`src/rtl/seg7_scan_driver_pkg.sv`:
```
// Shared constants for the 3-digit 7-segment scan driver: segment patterns
// (active-high, {g,f,e,d,c,b,a}) and digit index encodings.
package seg7_scan_driver_pkg;

  localparam logic [6:0] SEG_0     = 7'h3F;
  localparam logic [6:0] SEG_1     = 7'h06;
  localparam logic [6:0] SEG_2     = 7'h5B;
  localparam logic [6:0] SEG_3     = 7'h4F;
  localparam logic [6:0] SEG_4     = 7'h66;
  localparam logic [6:0] SEG_5     = 7'h6D;
  localparam logic [6:0] SEG_6     = 7'h7D;
  localparam logic [6:0] SEG_7     = 7'h07;
  localparam logic [6:0] SEG_8     = 7'h7F;
  localparam logic [6:0] SEG_9     = 7'h6F;
  localparam logic [6:0] SEG_E     = 7'h79;
  localparam logic [6:0] SEG_BLANK = 7'h00;

  typedef enum logic [1:0] {
    DIG_ONES = 2'd0,
    DIG_TENS = 2'd1,
    DIG_HUND = 2'd2
  } dig_idx_e;

  // One-hot digit enable (active-high) for a given digit index.
  function automatic logic [2:0] dig_onehot(input dig_idx_e idx);
    logic [2:0] oh;
    case (idx)
      DIG_ONES: oh = 3'b001;
      DIG_TENS: oh = 3'b010;
      DIG_HUND: oh = 3'b100;
      default:  oh = 3'b001;
    endcase
    return oh;
  endfunction

endpackage

```
`src/rtl/seg7_scan_driver_digit_dec.sv`:
```
// Combinational BCD nibble to 7-segment decoder; nibbles A-F show "E",
// blank forces all segments off.
module seg7_digit_dec
  import seg7_scan_driver_pkg::*;
(
  input  logic [3:0] nibble,
  input  logic       blank,
  output logic [6:0] pattern
);

  always_comb begin
    pattern = SEG_BLANK;
    if (!blank) begin
      case (nibble)
        4'd0:    pattern = SEG_0;
        4'd1:    pattern = SEG_1;
        4'd2:    pattern = SEG_2;
        4'd3:    pattern = SEG_3;
        4'd4:    pattern = SEG_4;
        4'd5:    pattern = SEG_5;
        4'd6:    pattern = SEG_6;
        4'd7:    pattern = SEG_7;
        4'd8:    pattern = SEG_8;
        4'd9:    pattern = SEG_9;
        default: pattern = SEG_E;
      endcase
    end
  end

endmodule

```
`src/rtl/seg7_scan_driver.sv`:
```
// Latches a 3-digit BCD result and time-multiplexes it onto a common-segment
// 7-segment display with leading-zero blanking and configurable polarities.
module seg7_scan_driver
  import seg7_scan_driver_pkg::*;
#(
  parameter logic [15:0] SCAN_DIV    = 16'd50000,
  parameter logic        SEG_ACT_LOW = 1'b0,
  parameter logic        DIG_ACT_LOW = 1'b0
) (
  input  logic        clk,
  input  logic        rst_n,
  input  logic [11:0] bcd_in,
  input  logic        load,
  input  logic        lzb,
  output logic [6:0]  seg,
  output logic [2:0]  dig,
  output logic        frame
);

  localparam logic [6:0] SEG_IDLE = {7{SEG_ACT_LOW}};
  localparam logic [2:0] DIG_IDLE = {3{DIG_ACT_LOW}};

  logic [15:0] presc;
  logic        tick;
  logic [11:0] bcd_reg;
  dig_idx_e    idx, idx_nxt;
  logic [3:0]  nib_sel;
  logic        blank_sel;
  logic [6:0]  pat;

  assign tick = (presc == SCAN_DIV - 16'd1);

  always_ff @(posedge clk or negedge rst_n) begin
    if (!rst_n) begin
      presc <= 16'd0;
    end else if (tick) begin
      presc <= 16'd0;
    end else begin
      presc <= presc + 16'd1;
    end
  end

  // Digit index state: advances once per slot, ones -> tens -> hundreds.
  always_ff @(posedge clk or negedge rst_n) begin
    if (!rst_n) begin
      idx <= DIG_ONES;
    end else begin
      idx <= idx_nxt;
    end
  end

  always_comb begin
    idx_nxt = idx;
    if (tick) begin
      case (idx)
        DIG_ONES: idx_nxt = DIG_TENS;
        DIG_TENS: idx_nxt = DIG_HUND;
        DIG_HUND: idx_nxt = DIG_ONES;
        default:  idx_nxt = DIG_ONES;
      endcase
    end
  end

  always_ff @(posedge clk or negedge rst_n) begin
    if (!rst_n) begin
      bcd_reg <= 12'h000;
    end else if (load) begin
      bcd_reg <= bcd_in;
    end
  end

  // Select the digit about to be shown; an invalid nibble never counts as zero.
  always_comb begin
    nib_sel   = bcd_reg[3:0];
    blank_sel = 1'b0;
    case (idx_nxt)
      DIG_TENS: begin
        nib_sel   = bcd_reg[7:4];
        blank_sel = lzb && (bcd_reg[11:8] == 4'd0) && (bcd_reg[7:4] == 4'd0);
      end
      DIG_HUND: begin
        nib_sel   = bcd_reg[11:8];
        blank_sel = lzb && (bcd_reg[11:8] == 4'd0);
      end
      default: begin
        nib_sel   = bcd_reg[3:0];
        blank_sel = 1'b0;
      end
    endcase
  end

  seg7_digit_dec u_dec (
    .nibble  (nib_sel),
    .blank   (blank_sel),
    .pattern (pat)
  );

  always_ff @(posedge clk or negedge rst_n) begin
    if (!rst_n) begin
      seg   <= SEG_IDLE;
      dig   <= DIG_IDLE;
      frame <= 1'b0;
    end else if (tick) begin
      seg   <= pat ^ SEG_IDLE;
      dig   <= dig_onehot(idx_nxt) ^ DIG_IDLE;
      frame <= (idx == DIG_HUND);
    end else begin
      frame <= 1'b0;
    end
  end

endmodule

```
`config.mk`:
```
export PLATFORM = ihp-sg13g2
export DESIGN_NAME = seg7_scan_driver
export DESIGN_NICKNAME = d
export VERILOG_FILES = /design/src/rtl/seg7_scan_driver_pkg.sv /design/src/rtl/seg7_scan_driver_digit_dec.sv /design/src/rtl/seg7_scan_driver.sv
export SDC_FILE = /design/constraint.sdc
export NUM_CORES = 1
export LEC_CHECK = 0
export ABC_AREA = 1
export BUFFER_PORTS_ARGS = -buffer_cell sg13g2_buf_4
export CELL_PAD_IN_SITES_DETAIL_PLACEMENT = 1
export CELL_PAD_IN_SITES_GLOBAL_PLACEMENT = 1
export CORE_MARGIN = 22
export CORE_UTILIZATION = 45
export CTS_BUF_LIST = sg13g2_buf_16
export DETAILED_ROUTE_END_ITERATION = 16
export PLACE_DENSITY = 0.8
export SETUP_SLACK_MARGIN = 0.15
export SYNTH_ARGS = -nofsm -noshare
export SYNTH_HDL_FRONTEND = slang
export SYNTH_SLANG_ARGS = --single-unit
```
`constraint.sdc`:
```
create_clock -name clk -period 1.71 [get_ports clk]
set_input_delay 0.0855 -clock clk [delete_from_list [all_inputs] [get_ports clk]]
set_output_delay 0.0855 -clock clk [all_outputs]
set_load 0.005 [all_outputs]
```
==> results of run 1 <==
[cells by family after synthesis]
kind of cell           share of synthesized area [%]
buffers and inverters                          4.807
AO/OA/AOI/OAI                                  4.357
flip-flops                                     55.43
multiplexers                                   2.504
XOR/XNOR                                       3.605
AND/OR/NAND/NOR                                29.29
[how the worst max path moves through the flow]
stage / from / to / slack (ns) / cells past startpoint
floorplan: presc[0] / presc[15] / 0.25 / 16
global placement: presc[0] / seg[0] / 0.05 / 13
detailed placement: presc[0] / seg[0] / -0.04 / 13
CTS: presc[1] / seg[0] / 0.14 / 14
global route: presc[3] / seg[4] / -0.12 / 14
finish: presc[1] / seg[4] / 0.05 / 14
[metal layers]
| layer | vias to the layer above | GRT usage, % | share of wire [%] |
|---|---|---|---|
| Metal4 | 0 | 0 | 3.2 |
| Metal5 | - | 0 | 0 |
| Metal1 | 922 | - | - |
| Metal2 | 799 | 15.42 | 54 |
| Metal3 | 27 | 9.020 | 43 |
[power by group]
group          internal [uW]  switching, uW
Sequential              1300           10.8
Combinational           45.4           57.5
Clock                    775            312
[per-stage QoR]
step	TNS, ns	utilization [%]
CTS	0	61.38
global route	-0.5091	63.56
global placement	0	52.76
floorplan	0	-
detailed placement	-0.1304	52.76
finish	0	63.56
[layout make-up]
cell class                      instances  area [um^2]  area share (%)
Sequential cell                        41         2014           40.82
Multi-Input combinational cell        157         1559           31.59
Timing Repair Buffer                   77        754.8           15.30
Clock buffer                            9        408.2           8.275
Inverter                               27        159.7           3.236
Clock inverter                          7        38.10          0.7723
[what timing repair did]
item / CTS / global route
resized for setup: 21 / 20
setup endpoints to repair: 8 / 9
endpoints found under the hold margin: 0 / 0
setup buffers: 21 / 14
pin swaps: 15 / 20
[worst register-to-register path, delay by kind of cell (launching register included)]
kind	cells	stage delay, ns
buffers and inverters	2	0.19
and+or+nand+nor	10	0.93
DFF	1	0.18
AOI/OAI and AO/OA	2	0.25
[cells in the mapped netlist, types with 4 or more instances]
cell              n  area (um^2)
sg13g2_a21oi_1    6        54.43
sg13g2_dfrbpq_1  41         2009
sg13g2_inv_1     24        130.6
sg13g2_mux2_1     5        90.72
sg13g2_nand2_1   53        384.7
sg13g2_nand2_2    7        76.20
sg13g2_nand3_1    9        81.65
sg13g2_nor2_1    29        210.5
sg13g2_nor2_2     5        54.43
sg13g2_nor3_1     8        72.58
sg13g2_nor3_2     4        65.32
sg13g2_o21ai_1   10        90.72
sg13g2_xnor2_1    5        72.58
sg13g2_xor2_1     4        58.06
[layout by cell type (no fill, tap or decap), types with 2 or more instances in the layout]
cell | synthesis | final
sg13g2_a21oi_1 | 6 | 5
sg13g2_buf_1 | 3 | 47
sg13g2_buf_16 | 0 | 9
sg13g2_buf_2 | 0 | 4
sg13g2_buf_4 | 0 | 26
sg13g2_dfrbpq_1 | 41 | 38
sg13g2_dfrbpq_2 | 0 | 3
sg13g2_inv_1 | 24 | 27
sg13g2_inv_2 | 3 | 7
sg13g2_mux2_1 | 5 | 5
sg13g2_nand2_1 | 53 | 38
sg13g2_nand2_2 | 7 | 22
sg13g2_nand3_1 | 9 | 9
sg13g2_nor2_1 | 29 | 16
sg13g2_nor2_2 | 5 | 18
sg13g2_nor2b_1 | 3 | 2
sg13g2_nor2b_2 | 3 | 4
sg13g2_nor3_1 | 8 | 7
sg13g2_nor3_2 | 4 | 5
sg13g2_nor4_1 | 2 | 2
sg13g2_o21ai_1 | 10 | 10
sg13g2_xnor2_1 | 5 | 5
sg13g2_xor2_1 | 4 | 4
==> results.md, run 1 <==
- Counting cells, the worst reg-to-reg path comes to 14.
- The number of top-level pins is 27.
- Max-cap violations in this run came to 0.
- The library cell contributing the largest single delay on the critical path is sg13g2_dfrbpq_2.
- In this run the standard cell core region covers a little under 8000 um^2.
- The number of instances in the synthesized netlist is roughly 230.
- In this run the register-to-register setup slack is about 0.045 ns.
- Entering global routing, the biggest net connects 9 pins.
- The total iterations of the first detailed-routing run is 4.
- After filler insertion, the fill cell instance count of the layout stands at roughly 500.
- The endpoint of the most critical register-to-register path is seg[4].
- For this run, the leading register cell type out of synthesis is sg13g2_dfrbpq_1.
- The number of placement rows is 23.
- Final hold analysis gives a worst-case slack of around 0.09 ns.
- Summed over all nets, wire length on Metal4 after detailed routing comes to about 240 um.
- For this block, the routed nets add up to 7638 um of wire.
- The instance area at placement is between 4000 and 5000 um^2.
- The initial utilization of the core area, before any placement, comes to a little under half.
- The transition at the pin with the smallest max-transition slack is around 0.23 ns.
- The global-route wire length before repair is about 12000 um.
- The clock latency reported for the late side of the worst-skew pair is between 0.15 and 0.2 ns.
- Power spread over the standard cell area amounts to slightly above 500 nW/um^2.
- The number of clock sinks is 41.
- The leakage power of the design is approximately 0.18 uW.
- The max-fanout violation count came to 0.
- The cell sitting at the root of the clock tree is a sg13g2_buf_16.
- The post-route fraction of the period consumed by the critical path is a little over nine tenths.
- The clock period could shrink to around 1.7 ns.
- Static timing analysis puts the maximum clock frequency at between 600 and 700 MHz.
- A synthesized cell averages 15.89 um^2.
- Clock skew on the completed layout was measured at ~0.0073 ns.
- The HPWL after detailed placement is 5015 um.
- In this run the deepest clock path goes through 2 buffers.
- Data on the critical path arrives at its endpoint at ~1.7 ns.
- The number of hold-slack violations in the final timing report is 0.
- The worst pin sits at a relative slew slack of a little over 90%.
- The flip-flop count of the largest register after layout is 16.
- Once layout is complete, the cells apart from fillers number ~320.
- For this block, the via count after detailed routing is around 1700.
- After clock tree synthesis, the clock-pin slew on the worst setup and hold paths is ~0.020 ns.
- The worst setup path is of the flip-flop to flip-flop kind.
- Setup violations remaining at the end of the flow were counted as 0.
- The horizontal die dimension is 133.7 um.
- The number of H-tree branching levels is 3.
- The worst hold path passes through 3 cells.
- The cell class contributing the biggest share of worst-path delay is simple AND/OR/NAND/NOR gates.
- The initial detailed-routing violation count is between 60 and 70.
- The via count of the first global-routing pass came to approximately 1900.
- The number of distinct standard cells referenced by the synthesized netlist is 23.
- The synthesized area is ~3600 um^2.
- In the routed layout, each cell is associated on average with a via count of 5.497.
- OpenSTA, run right after detailed placement, puts the worst setup slack at -0.04079 ns.
- The total power consumption of the routed design is between 2000 and 2500 uW.
- The total Metal3 wirelength after detailed routing is about 3300 um.
- The required time at the worst-slack endpoint is ~1.8 ns.
- The worst setup path is captured at a flip-flop.
- The number of nets in the synthesized netlist is 244.
- For this run the aggregate overflow at the end of global routing stands at 0.
- The total track usage is under 10%.
- The most used cell along the critical path is sg13g2_nand2_2.
- The cell area after layout is between 4000 and 5000 um^2.
- The worst setup slack after layout is around 0.045 ns.
- The total die area is 17880 um^2.
- The number of buffers and inverters on the critical path is 2.
- For this block, wires on Metal2 add up to between 4000 and 5000 um.
- The average wire length per cell after detail routing is 24.02 um.
- Once detail routing completed, the nets flagged for antenna violations numbered 0.
- In this run the vertical extent of the chip is 133.7 um.
- Counting the buffers created by CTS gives 9.
- Buffers inserted to repair hold after CTS numbered 0.
- Setup repair after global routing could not meet its margin everywhere.
- For this run, the register share of the synthesized area comes to 55.43%.
- The number of antenna diodes in the final layout is 0.
- The post-synthesis to final-layout area growth is 36.15%.
- In this design, the stage delay of the slowest critical-path cell is between 0.15 and 0.2 ns.
- The worst hold path endpoint is bcd_reg[2].
- The number of slew-limit violations in the final report is 0.
- The worst min-delay path category is primary input to flip-flop.
- The run finished with clean final reports.
- For this run, the number of Yosys warnings is 1.
- Of the cells placed in the final design, the portion with a size suffix greater than 1 is a little over 30%.
- In this run the most critical hold path is launched from bcd_in[2].
- The flop and latch count out of synthesis is 41.
- The highest fanout seen on the critical path is 5.
- The count of unresolved DRC violations after routing is 0.
- The kind of launch point of the worst setup path is a flip-flop.
- In the final design database the tool counted ~330 nets.
- The CTS tree is done.
- The origin of the critical flop-to-flop path is presc[1].
- The number of well taps is 0.
- The count of buffers inserted at the top-level ports is 26.
- The number of antenna violations at the first check in global routing was 0.
- Traced cell by cell, the critical path runs through nand2_2 -> nor3_2 -> nand3_1 -> nand2_2 -> nand2_2 -> nor2_2 -> buf_1 -> nand2_1 -> nand2_2 -> nor2_2 -> inv_2 -> a21oi_1 -> o21ai_1 -> nand2_1.
- The worst voltage drop across the vdd grid is between 0.003 and 0.004 V.
- The routability congestion estimate from global placement is between 0.4 and 0.5.
- After detailed placement, the design holds a cell count of around 270.
Power figures use the tool's default switching activity.
==> run 2, diff against run 1 <==
--- a/config.mk
+++ b/config.mk
@@ -9,6 +9,7 @@
 export BUFFER_PORTS_ARGS = -buffer_cell sg13g2_buf_4
 export CELL_PAD_IN_SITES_DETAIL_PLACEMENT = 1
 export CELL_PAD_IN_SITES_GLOBAL_PLACEMENT = 1
+export CORE_ASPECT_RATIO = 0.5
 export CORE_MARGIN = 22
 export CORE_UTILIZATION = 45
 export CTS_BUF_LIST = sg13g2_buf_16
==> results.md, run 2 (synthesis gave the netlist of run 1 again) <==
- Result of the run: finished with violations (was finished, final reports clean).
- The checks that failed: setup timing.
- The worst-case clock buffer depth came to 2 (unchanged).
- The Metal3 usage is 8.340% (was 9.020%).
- The mean number of vias per cell was 5.773 (was 5.497).
- The share of cells above drive strength 1 is 31.95% (was 31.13%).
- The total power consumption of the routed design is 2517 uW (was 2497 uW).
- The number of well taps was 0 (unchanged).
- The number of clock sinks came to 41 (unchanged).
- The amount of wire on Metal4 after detailed routing came to 257 um (was 242 um).
- The total routed wirelength is 8158 um (was 7638 um).
- The start point of the critical path is presc[8] (was presc[1]).
- The number of H-tree branching levels is 3 (unchanged).
- The total iterations of the first detailed-routing run is 4 (unchanged).
- The origin of the critical flop-to-flop path was presc[8] (was presc[1]).
- Highest-count cells in the layout ignoring fill and taps: sg13g2_nand2_1 (43), sg13g2_buf_1 (39), sg13g2_dfrbpq_1 (37), sg13g2_inv_1 (27), sg13g2_buf_4 (26) (was sg13g2_buf_1 (47), sg13g2_nand2_1 (38), sg13g2_dfrbpq_1 (38), sg13g2_inv_1 (27), sg13g2_buf_4 (26)).
- The maximum achievable frequency was 563.6 MHz (was 600.7 MHz).
- The initial core utilization is 47.28% (was 46.68%).
- The number of routed nets with antenna violations was 0 (unchanged).
- The horizontal die dimension came to 170.9 um (was 133.7 um).
- The tightest hold margin came to 0.08830 ns (was 0.09129 ns).
- The via count of the first global-routing pass is 1799 (was 1877).
- The detailed placement HPWL is 5116 um (was 5015 um).
- The highest cell delay on the worst timing path came to 0.21 ns (was 0.18 ns).
- The routability congestion estimate from global placement was 0.4972 (was 0.4937).
- The leakage power of the design is 0.1752 uW (was 0.1779 uW).
- The floorplan die height is 107.5 um (was 133.7 um).
- The end-of-flow core utilization was 63.92% (was 63.56%).
- The number of placement rows came to 16 (was 23).
- The number of slew-limit violations in the final report is 0 (unchanged).
- The total Metal3 wirelength after detailed routing was 3240 um (was 3301 um).
- The worst setup slack after layout is -0.06420 ns (was 0.04525 ns).
- Setup repair after global routing missed its margin: true (unchanged).
- The transition at the pin with the smallest max-transition slack was 0.2425 ns (was 0.2292 ns).
- The arrival time at the worst endpoint is 1.82 ns (was 1.71 ns).
- The final layout net count is 324 (was 329).
- The capture point of the worst path is seg[3] (was seg[4]).
- The global-route wire length before repair was 11690 um (was 11550 um).
- The kind of capture point of the worst setup path is a flip-flop (unchanged).
- The worst min-delay path category is primary input to flip-flop (unchanged).
- The max capacitance violation total is 0 (unchanged).
- The clock latency reported for the late side of the worst-skew pair is 0.16 ns (about the same).
- The total track usage is 5.828% (was 5.906%).
- The library cell contributing the largest single delay on the critical path is sg13g2_dfrbpq_1 (was sg13g2_dfrbpq_2).
- The average wire length per cell after detail routing is 26.06 um (was 24.02 um).
- The largest clock skew in the final design was 0.002531 ns (was 0.007305 ns).
- The most used routing layer in global routing was Metal2 (unchanged).
- The max-fanout violation count is 0 (unchanged).
- The filler cell count is 494 (was 507).
- The final setup violation count came to 4 (was 0).
- The endpoint of the most critical register-to-register path is seg[3] (was seg[4]).
- The most frequent standard cell in the layout excluding fill and tap cells is sg13g2_nand2_1 (was sg13g2_buf_1).
- The required time at the worst-slack endpoint was 1.75 ns (about the same).
- The core box area is 7664 um^2 (was 7762 um^2).
- The worst voltage drop across the vdd grid is 0.01069 V (was 0.003576 V).
- The master cell of the clock root buffer is sg13g2_buf_16 (unchanged).
- The routed via count came to 1807 (was 1748).
- The most used cell along the critical path was sg13g2_nand2_1 (was sg13g2_nand2_2).
- The highest fanout seen on the critical path is 4 (was 5).
- The Metal4 routing resource usage after global routing is 0% (unchanged).
- The flip-flop count of the largest register after layout is 16 (unchanged).
- The total power per unit cell area is 513.9 nW/um^2 (was 506.2 nW/um^2).
- The worst max-slew margin expressed relative to the limit is 90.33% (was 90.86%).
- The count of hold buffers inserted by post-cts repair came to 0 (unchanged).
- The cell depth of the worst flop-to-flop path is 15 (was 14).
- The number of hold-slack violations in the final timing report is 0 (unchanged).
- The number of clock buffers inserted by TritonCTS came to 9 (unchanged).
- The number of top-level pins is 27 (unchanged).
- The number of antenna violations at the first check in global routing was 0 (unchanged).
- The post-route Metal2 wirelength is 4660 um (was 4094 um).
- The total die area is 18360 um^2 (was 17880 um^2).
- The count of unresolved DRC violations after routing is 0 (unchanged).
- The global routing Metal2 resource utilization came to 16.09% (was 15.42%).
- The leftover overflow at the end of global routing is 0 (unchanged).
- The largest net degree at the start of global routing came to 9 (unchanged).
- The clock edge transition at the registers on the reported setup and hold paths came to 0.02 ns (about the same).
- The class of the most critical setup path is flip-flop to flip-flop (unchanged).
- The post-route fraction of the period consumed by the critical path came to 103.8% (was 97.35%).
- The kind of launch point of the worst setup path is a flip-flop (unchanged).
- The initial detailed-routing violation count is 97 (was 61).
- Chain of cells forming the critical path: nand2_1 -> nor2_2 -> nand4_1 -> buf_2 -> nand2_2 -> nand3_1 -> nand3_1 -> buf_1 -> inv_2 -> nor2_2 -> nand2_2 -> nand3_1 -> nand2_1 -> nand2_1 -> nand2_1 (was nand2_2 -> nor3_2 -> nand3_1 -> nand2_2 -> nand2_2 -> nor2_2 -> buf_1 -> nand2_1 -> nand2_2 -> nor2_2 -> inv_2 -> a21oi_1 -> o21ai_1 -> nand2_1).
- The number of antenna diodes is 0 (unchanged).
- The post-synthesis to final-layout area growth is 35.20% (was 36.15%).
- The setup slack on the worst flop-to-flop path came to -0.06 ns (was 0.05 ns).
- The final critical-path required period came to 1.774 ns (was 1.665 ns).
- The count of buffers inserted at the top-level ports came to 26 (unchanged).
- The CTS tree is done (unchanged).
run 2: cell types whose count changed in the layout (fill, tap and decap cells not counted):
cell and delta:
sg13g2_nor2b_1 +1, sg13g2_dfrbpq_1 -1, sg13g2_dfrbpq_2 +1, sg13g2_nand2_1 +5, sg13g2_nor2_2 +2, sg13g2_nand2_2 -5, sg13g2_nor2b_2 -1, sg13g2_buf_1 -8
sg13g2_inv_2 -1, sg13g2_nor2_1 -2, sg13g2_a21oi_2 +1, sg13g2_buf_2 +3, sg13g2_a21oi_1 -1, sg13g2_inv_4 +1
run 2: timing repair:
action | in CTS | in global routing
gates resized for setup | 23 | 19
setup buffers | 13 | 18
hold endpoints to repair | 0 | 0
endpoints found under the setup margin | 9 | 10
pin swaps | 15 | 22
run 2: critical path: cells and delay by family (launching register included):
family                 cells  cell delay, ns
buffers and inverters      3            0.28
flip-flops                 1            0.21
AND/OR/NAND/NOR           12            1.18
run 2: how the worst min path moves through the flow:
stage          startpoint     endpoint  slack, ns  cells after the start
3_3_place_gp    bcd_in[9]   bcd_reg[9]       0.25                      3
2_1_floorplan       rst_n   bcd_reg[0]       0.18                      0
3_5_place_dp   bcd_in[11]  bcd_reg[11]       0.26                      3
6_report       bcd_in[11]  bcd_reg[11]       0.09                      3
5_1_grt         bcd_in[0]   bcd_reg[0]       0.08                      3
4_1_cts         bcd_in[0]   bcd_reg[0]       0.08                      3
run 2: area by class of cell:
type	instances	area (um^2)	area share, %
sequential	41	2016	41.15
multi-input combinational	157	1550	31.63
clock buffer	9	408.2	8.333
timing repair buffer	72	723.9	14.78
clock inverter	7	38.10	0.7778
inverter	27	163.3	3.333
run 2: through the flow:
stage	setup TNS (ns)	setup WS, ns	cells	cell area [um^2]
global placement	0	0.09899	266	4088
global route	-1.095	-0.1804	313	4899
floorplan	0	0.2494	228	3623
finish	-0.1351	-0.06420	313	4899
detailed placement	0	0.04588	266	4088
CTS	0	0.1388	295	4707
run 2: layer usage:
metal	vias up	part of all wire, %
Metal1	915	-
Metal3	56	40
Metal4	0	3.2
Metal2	836	57
Metal5	-	0
run 2: report_power, final:
part | total (uW) | internal (uW) | switching, uW
Sequential | 1310 | 1300 | 10.2
Clock | 1100 | 776 | 327
Combinational | 109 | 48.7 | 59.8
Total | 2520 | 2120 | 397
==> run 3, diff against run 2 <==
--- a/config.mk
+++ b/config.mk
@@ -9,7 +9,7 @@
 export BUFFER_PORTS_ARGS = -buffer_cell sg13g2_buf_4
 export CELL_PAD_IN_SITES_DETAIL_PLACEMENT = 1
 export CELL_PAD_IN_SITES_GLOBAL_PLACEMENT = 1
-export CORE_ASPECT_RATIO = 0.5
+export CORE_ASPECT_RATIO = 1.5
 export CORE_MARGIN = 22
 export CORE_UTILIZATION = 45
 export CTS_BUF_LIST = sg13g2_buf_16
==> results.md, run 3 (synthesis gave the netlist of run 1 again) <==
- The combinational power share is 4.1% (was 4.3%).
- The total track usage was 5.800% (was 5.828%).
- The total iterations of the first detailed-routing run is 4 (unchanged).
- The share of power burned in the clock network was 43.8% (about the same).
- The clock latency reported for the late side of the worst-skew pair is 0.16 ns (about the same).
- The routability congestion estimate from global placement is 0.4929 (was 0.4972).
- The largest net degree at the start of global routing is 9 (unchanged).
- The worst max-slew margin expressed relative to the limit is 90.34% (was 90.33%).
- The share of cells above drive strength 1 is 34.19% (was 31.95%).
- The initial detailed-routing violation count was 102 (was 97).
- The number of slew-limit violations in the final report was 0 (unchanged).
- The number of antenna diodes is 0 (unchanged).
- The global-route wire length before repair is 11350 um (was 11690 um).
- The count of unresolved DRC violations after routing is 0 (unchanged).
- The final critical-path required period was 1.687 ns (was 1.774 ns).
- The post-synthesis to final-layout area growth is 35.90% (was 35.20%).
- The initial core utilization is 46.92% (was 47.28%).
- The highest fanout seen on the critical path was 5 (was 4).
- The start point of the critical path is presc[13] (was presc[8]).
- The total routed wirelength was 7629 um (was 8158 um).
- The number of placement rows is 28 (was 16).
- The origin of the critical flop-to-flop path is presc[13] (was presc[8]).
- The leakage power of the design came to 0.1785 uW (was 0.1752 uW).
- The highest cell delay on the worst timing path was 0.19 ns (was 0.21 ns).
- The switching power summed over all nets is 388.8 uW (was 397.3 uW).
- The total die area came to 18050 um^2 (was 18360 um^2).
- The leftover overflow at the end of global routing came to 0 (unchanged).
- The endpoint of the most critical register-to-register path is seg[4] (was seg[3]).
- The core box area is 7722 um^2 (was 7664 um^2).
- The setup slack on the worst flop-to-flop path is 0.02 ns (was -0.06 ns).
- The number of hold-slack violations in the final timing report is 0 (unchanged).
- The max capacitance violation total is 0 (unchanged).
- The number of routed nets with antenna violations was 0 (unchanged).
- The post-route fraction of the period consumed by the critical path is 98.64% (was 103.8%).
- The final setup violation count is 0 (was 4).
- The cell depth of the worst flop-to-flop path is 17 (was 15).
- The proportion of total power due to net switching was 15.51% (was 15.78%).
- The count of buffers inserted at the top-level ports was 26 (unchanged).
- The arrival time at the worst endpoint is 1.72 ns (was 1.82 ns).
- The final layout net count is 324 (unchanged).
- The total power per unit cell area is 509.2 nW/um^2 (was 513.9 nW/um^2).
- The detailed placement HPWL is 5196 um (was 5116 um).
- The hold-critical path depth is 3 (unchanged).
- The library cell contributing the largest single delay on the critical path was sg13g2_dfrbpq_2 (was sg13g2_dfrbpq_1).
- The worst-case clock buffer depth is 2 (unchanged).
- The CTS tree is done (unchanged).
- The average wire length per cell after detail routing was 24.37 um (was 26.06 um).
- The class of the most critical setup path is flip-flop to flip-flop (unchanged).
- The number of top-level pins came to 27 (unchanged).
- The kind of capture point of the worst setup path is a flip-flop (unchanged).
- The worst hold path endpoint is bcd_reg[0] (was bcd_reg[11]).
- The horizontal die dimension was 117.3 um (was 170.9 um).
- The count of hold buffers inserted by post-cts repair is 0 (unchanged).
- The max-fanout violation count is 0 (unchanged).
- The internal portion of total power is 2119 uW (was 2120 uW).
- The worst voltage drop across the vdd grid is 0.005774 V (was 0.01069 V).
- The flip-flop count of the largest register after layout is 16 (unchanged).
- The transition at the pin with the smallest max-transition slack is 0.2422 ns (was 0.2425 ns).
- The number of clock sinks is 41 (unchanged).
- The tightest hold margin is 0.08984 ns (was 0.08830 ns).
- Setup repair after global routing missed its margin: true (unchanged).
- The worst min-delay path category is primary input to flip-flop (unchanged).
- Highest-count cells in the layout ignoring fill and taps: sg13g2_buf_1 (41), sg13g2_nand2_1 (34), sg13g2_dfrbpq_1 (29), sg13g2_inv_1 (28) (was sg13g2_nand2_1 (43), sg13g2_buf_1 (39), sg13g2_dfrbpq_1 (37), sg13g2_inv_1 (27), sg13g2_buf_4 (26)).
- The number of H-tree branching levels is 3 (unchanged).
- The master cell of the clock root buffer is sg13g2_buf_16 (unchanged).
- The kind of launch point of the worst setup path is a flip-flop (unchanged).
- The total power consumption of the routed design was 2508 uW (was 2517 uW).
- The number of well taps is 0 (unchanged).
- The mean number of vias per cell was 5.572 (was 5.773).
- The most used cell along the critical path was sg13g2_nand2_2 (was sg13g2_nand2_1).
- The sequential share of power came to 52.1% (was 51.9%).
- The required time at the worst-slack endpoint was 1.75 ns (about the same).
- The routed via count is 1744 (was 1807).
- The clock edge transition at the registers on the reported setup and hold paths is 0.02 ns (about the same).
- The most frequent standard cell in the layout excluding fill and tap cells is sg13g2_buf_1 (was sg13g2_nand2_1).
- The floorplan die height is 153.9 um (was 107.5 um).
- The number of antenna violations at the first check in global routing is 0 (unchanged).
- The number of clock buffers inserted by TritonCTS is 9 (unchanged).
- The largest clock skew in the final design was 0.002297 ns (was 0.002531 ns).
- The maximum achievable frequency is 592.9 MHz (was 563.6 MHz).
- Result of the run: finished, final reports clean (was finished with violations).
- The via count of the first global-routing pass is 1808 (was 1799).
- Chain of cells forming the critical path: nor2_2 -> nand2_2 -> nor2_2 -> nand3_1 -> buf_1 -> buf_2 -> nand2_2 -> nand2_2 -> nor2_2 -> buf_2 -> nand2_2 -> nand2_2 -> nor2_2 -> inv_2 -> a21oi_1 -> o21ai_1 -> nand2_1 (was nand2_1 -> nor2_2 -> nand4_1 -> buf_2 -> nand2_2 -> nand3_1 -> nand3_1 -> buf_1 -> inv_2 -> nor2_2 -> nand2_2 -> nand3_1 -> nand2_1 -> nand2_1 -> nand2_1).
- The launch instance of the worst min-delay path is bcd_in[0] (was bcd_in[11]).
-- run 3: cell type report --
| class | count | area [um^2] |
|---|---|---|
| Sequential cell | 41 | 2030 |
| Inverter | 27 | 161.5 |
| Timing Repair Buffer | 72 | 734.8 |
| Clock inverter | 7 | 38.10 |
| Multi-Input combinational cell | 157 | 1551 |
| Fill cell | 495 | 2798 |
| Clock buffer | 9 | 408.2 |
-- run 3: critical path: cells and delay by family (launching register included) --
| family | cells | cell delay (ns) |
|---|---|---|
| DFF | 1 | 0.19 |
| AOI/OAI and AO/OA | 2 | 0.19 |
| buffers and inverters | 4 | 0.37 |
| and+or+nand+nor | 11 | 0.80 |
-- run 3: metrics by stage --
step	worst slack [ns]	util, %	setup TNS (ns)	cells	cell area (um^2)
after global placement	0.06428	53.03	0	267	4095
after CTS	0.1213	61.30	0	298	4734
final	0.02327	63.77	0	313	4924
after global routing	-0.1520	63.77	-0.9690	313	4924
after floorplan	0.2494	-	0	228	3623
after detailed placement	0.01613	53.03	0	267	4095
-- run 3: power by group through the flow --
stage | Clock, uW | Sequential, uW | Combinational, uW
after global placement | 0 | 1310 | 90.4
after detailed placement | 0 | 1310 | 92.2
after CTS | 1110 | 1310 | 98.1
after global routing | 1150 | 1310 | 114
final | 1100 | 1310 | 103
after floorplan | 0 | 1310 | 48.3
-- run 3: what timing repair did --
action,in CTS,in global routing
resized for setup,27,24
pin swaps,17,21
setup buffers,15,15
setup endpoints to repair,8,10
-- run 3: worst max path at each step --
stage / endpoint / slack (ns)
final: seg[4] / 0.02
after global routing: presc[15] / -0.15
after CTS: seg[3] / 0.12
after detailed placement: seg[3] / 0.02
after global placement: seg[0] / 0.06
after floorplan: presc[15] / 0.25
-- run 3: metal layers --
metal | GRT usage [%] | wire [um] | share of wire (%) | vias to the layer above
Metal3 | 8.161 | 2863 | 38 | 18
Metal4 | 0 | 107 | 1.4 | 0
Metal5 | 0 | 0 | 0 | -
Metal1 | - | - | - | 917
Metal2 | 16.06 | 4659 | 61 | 809
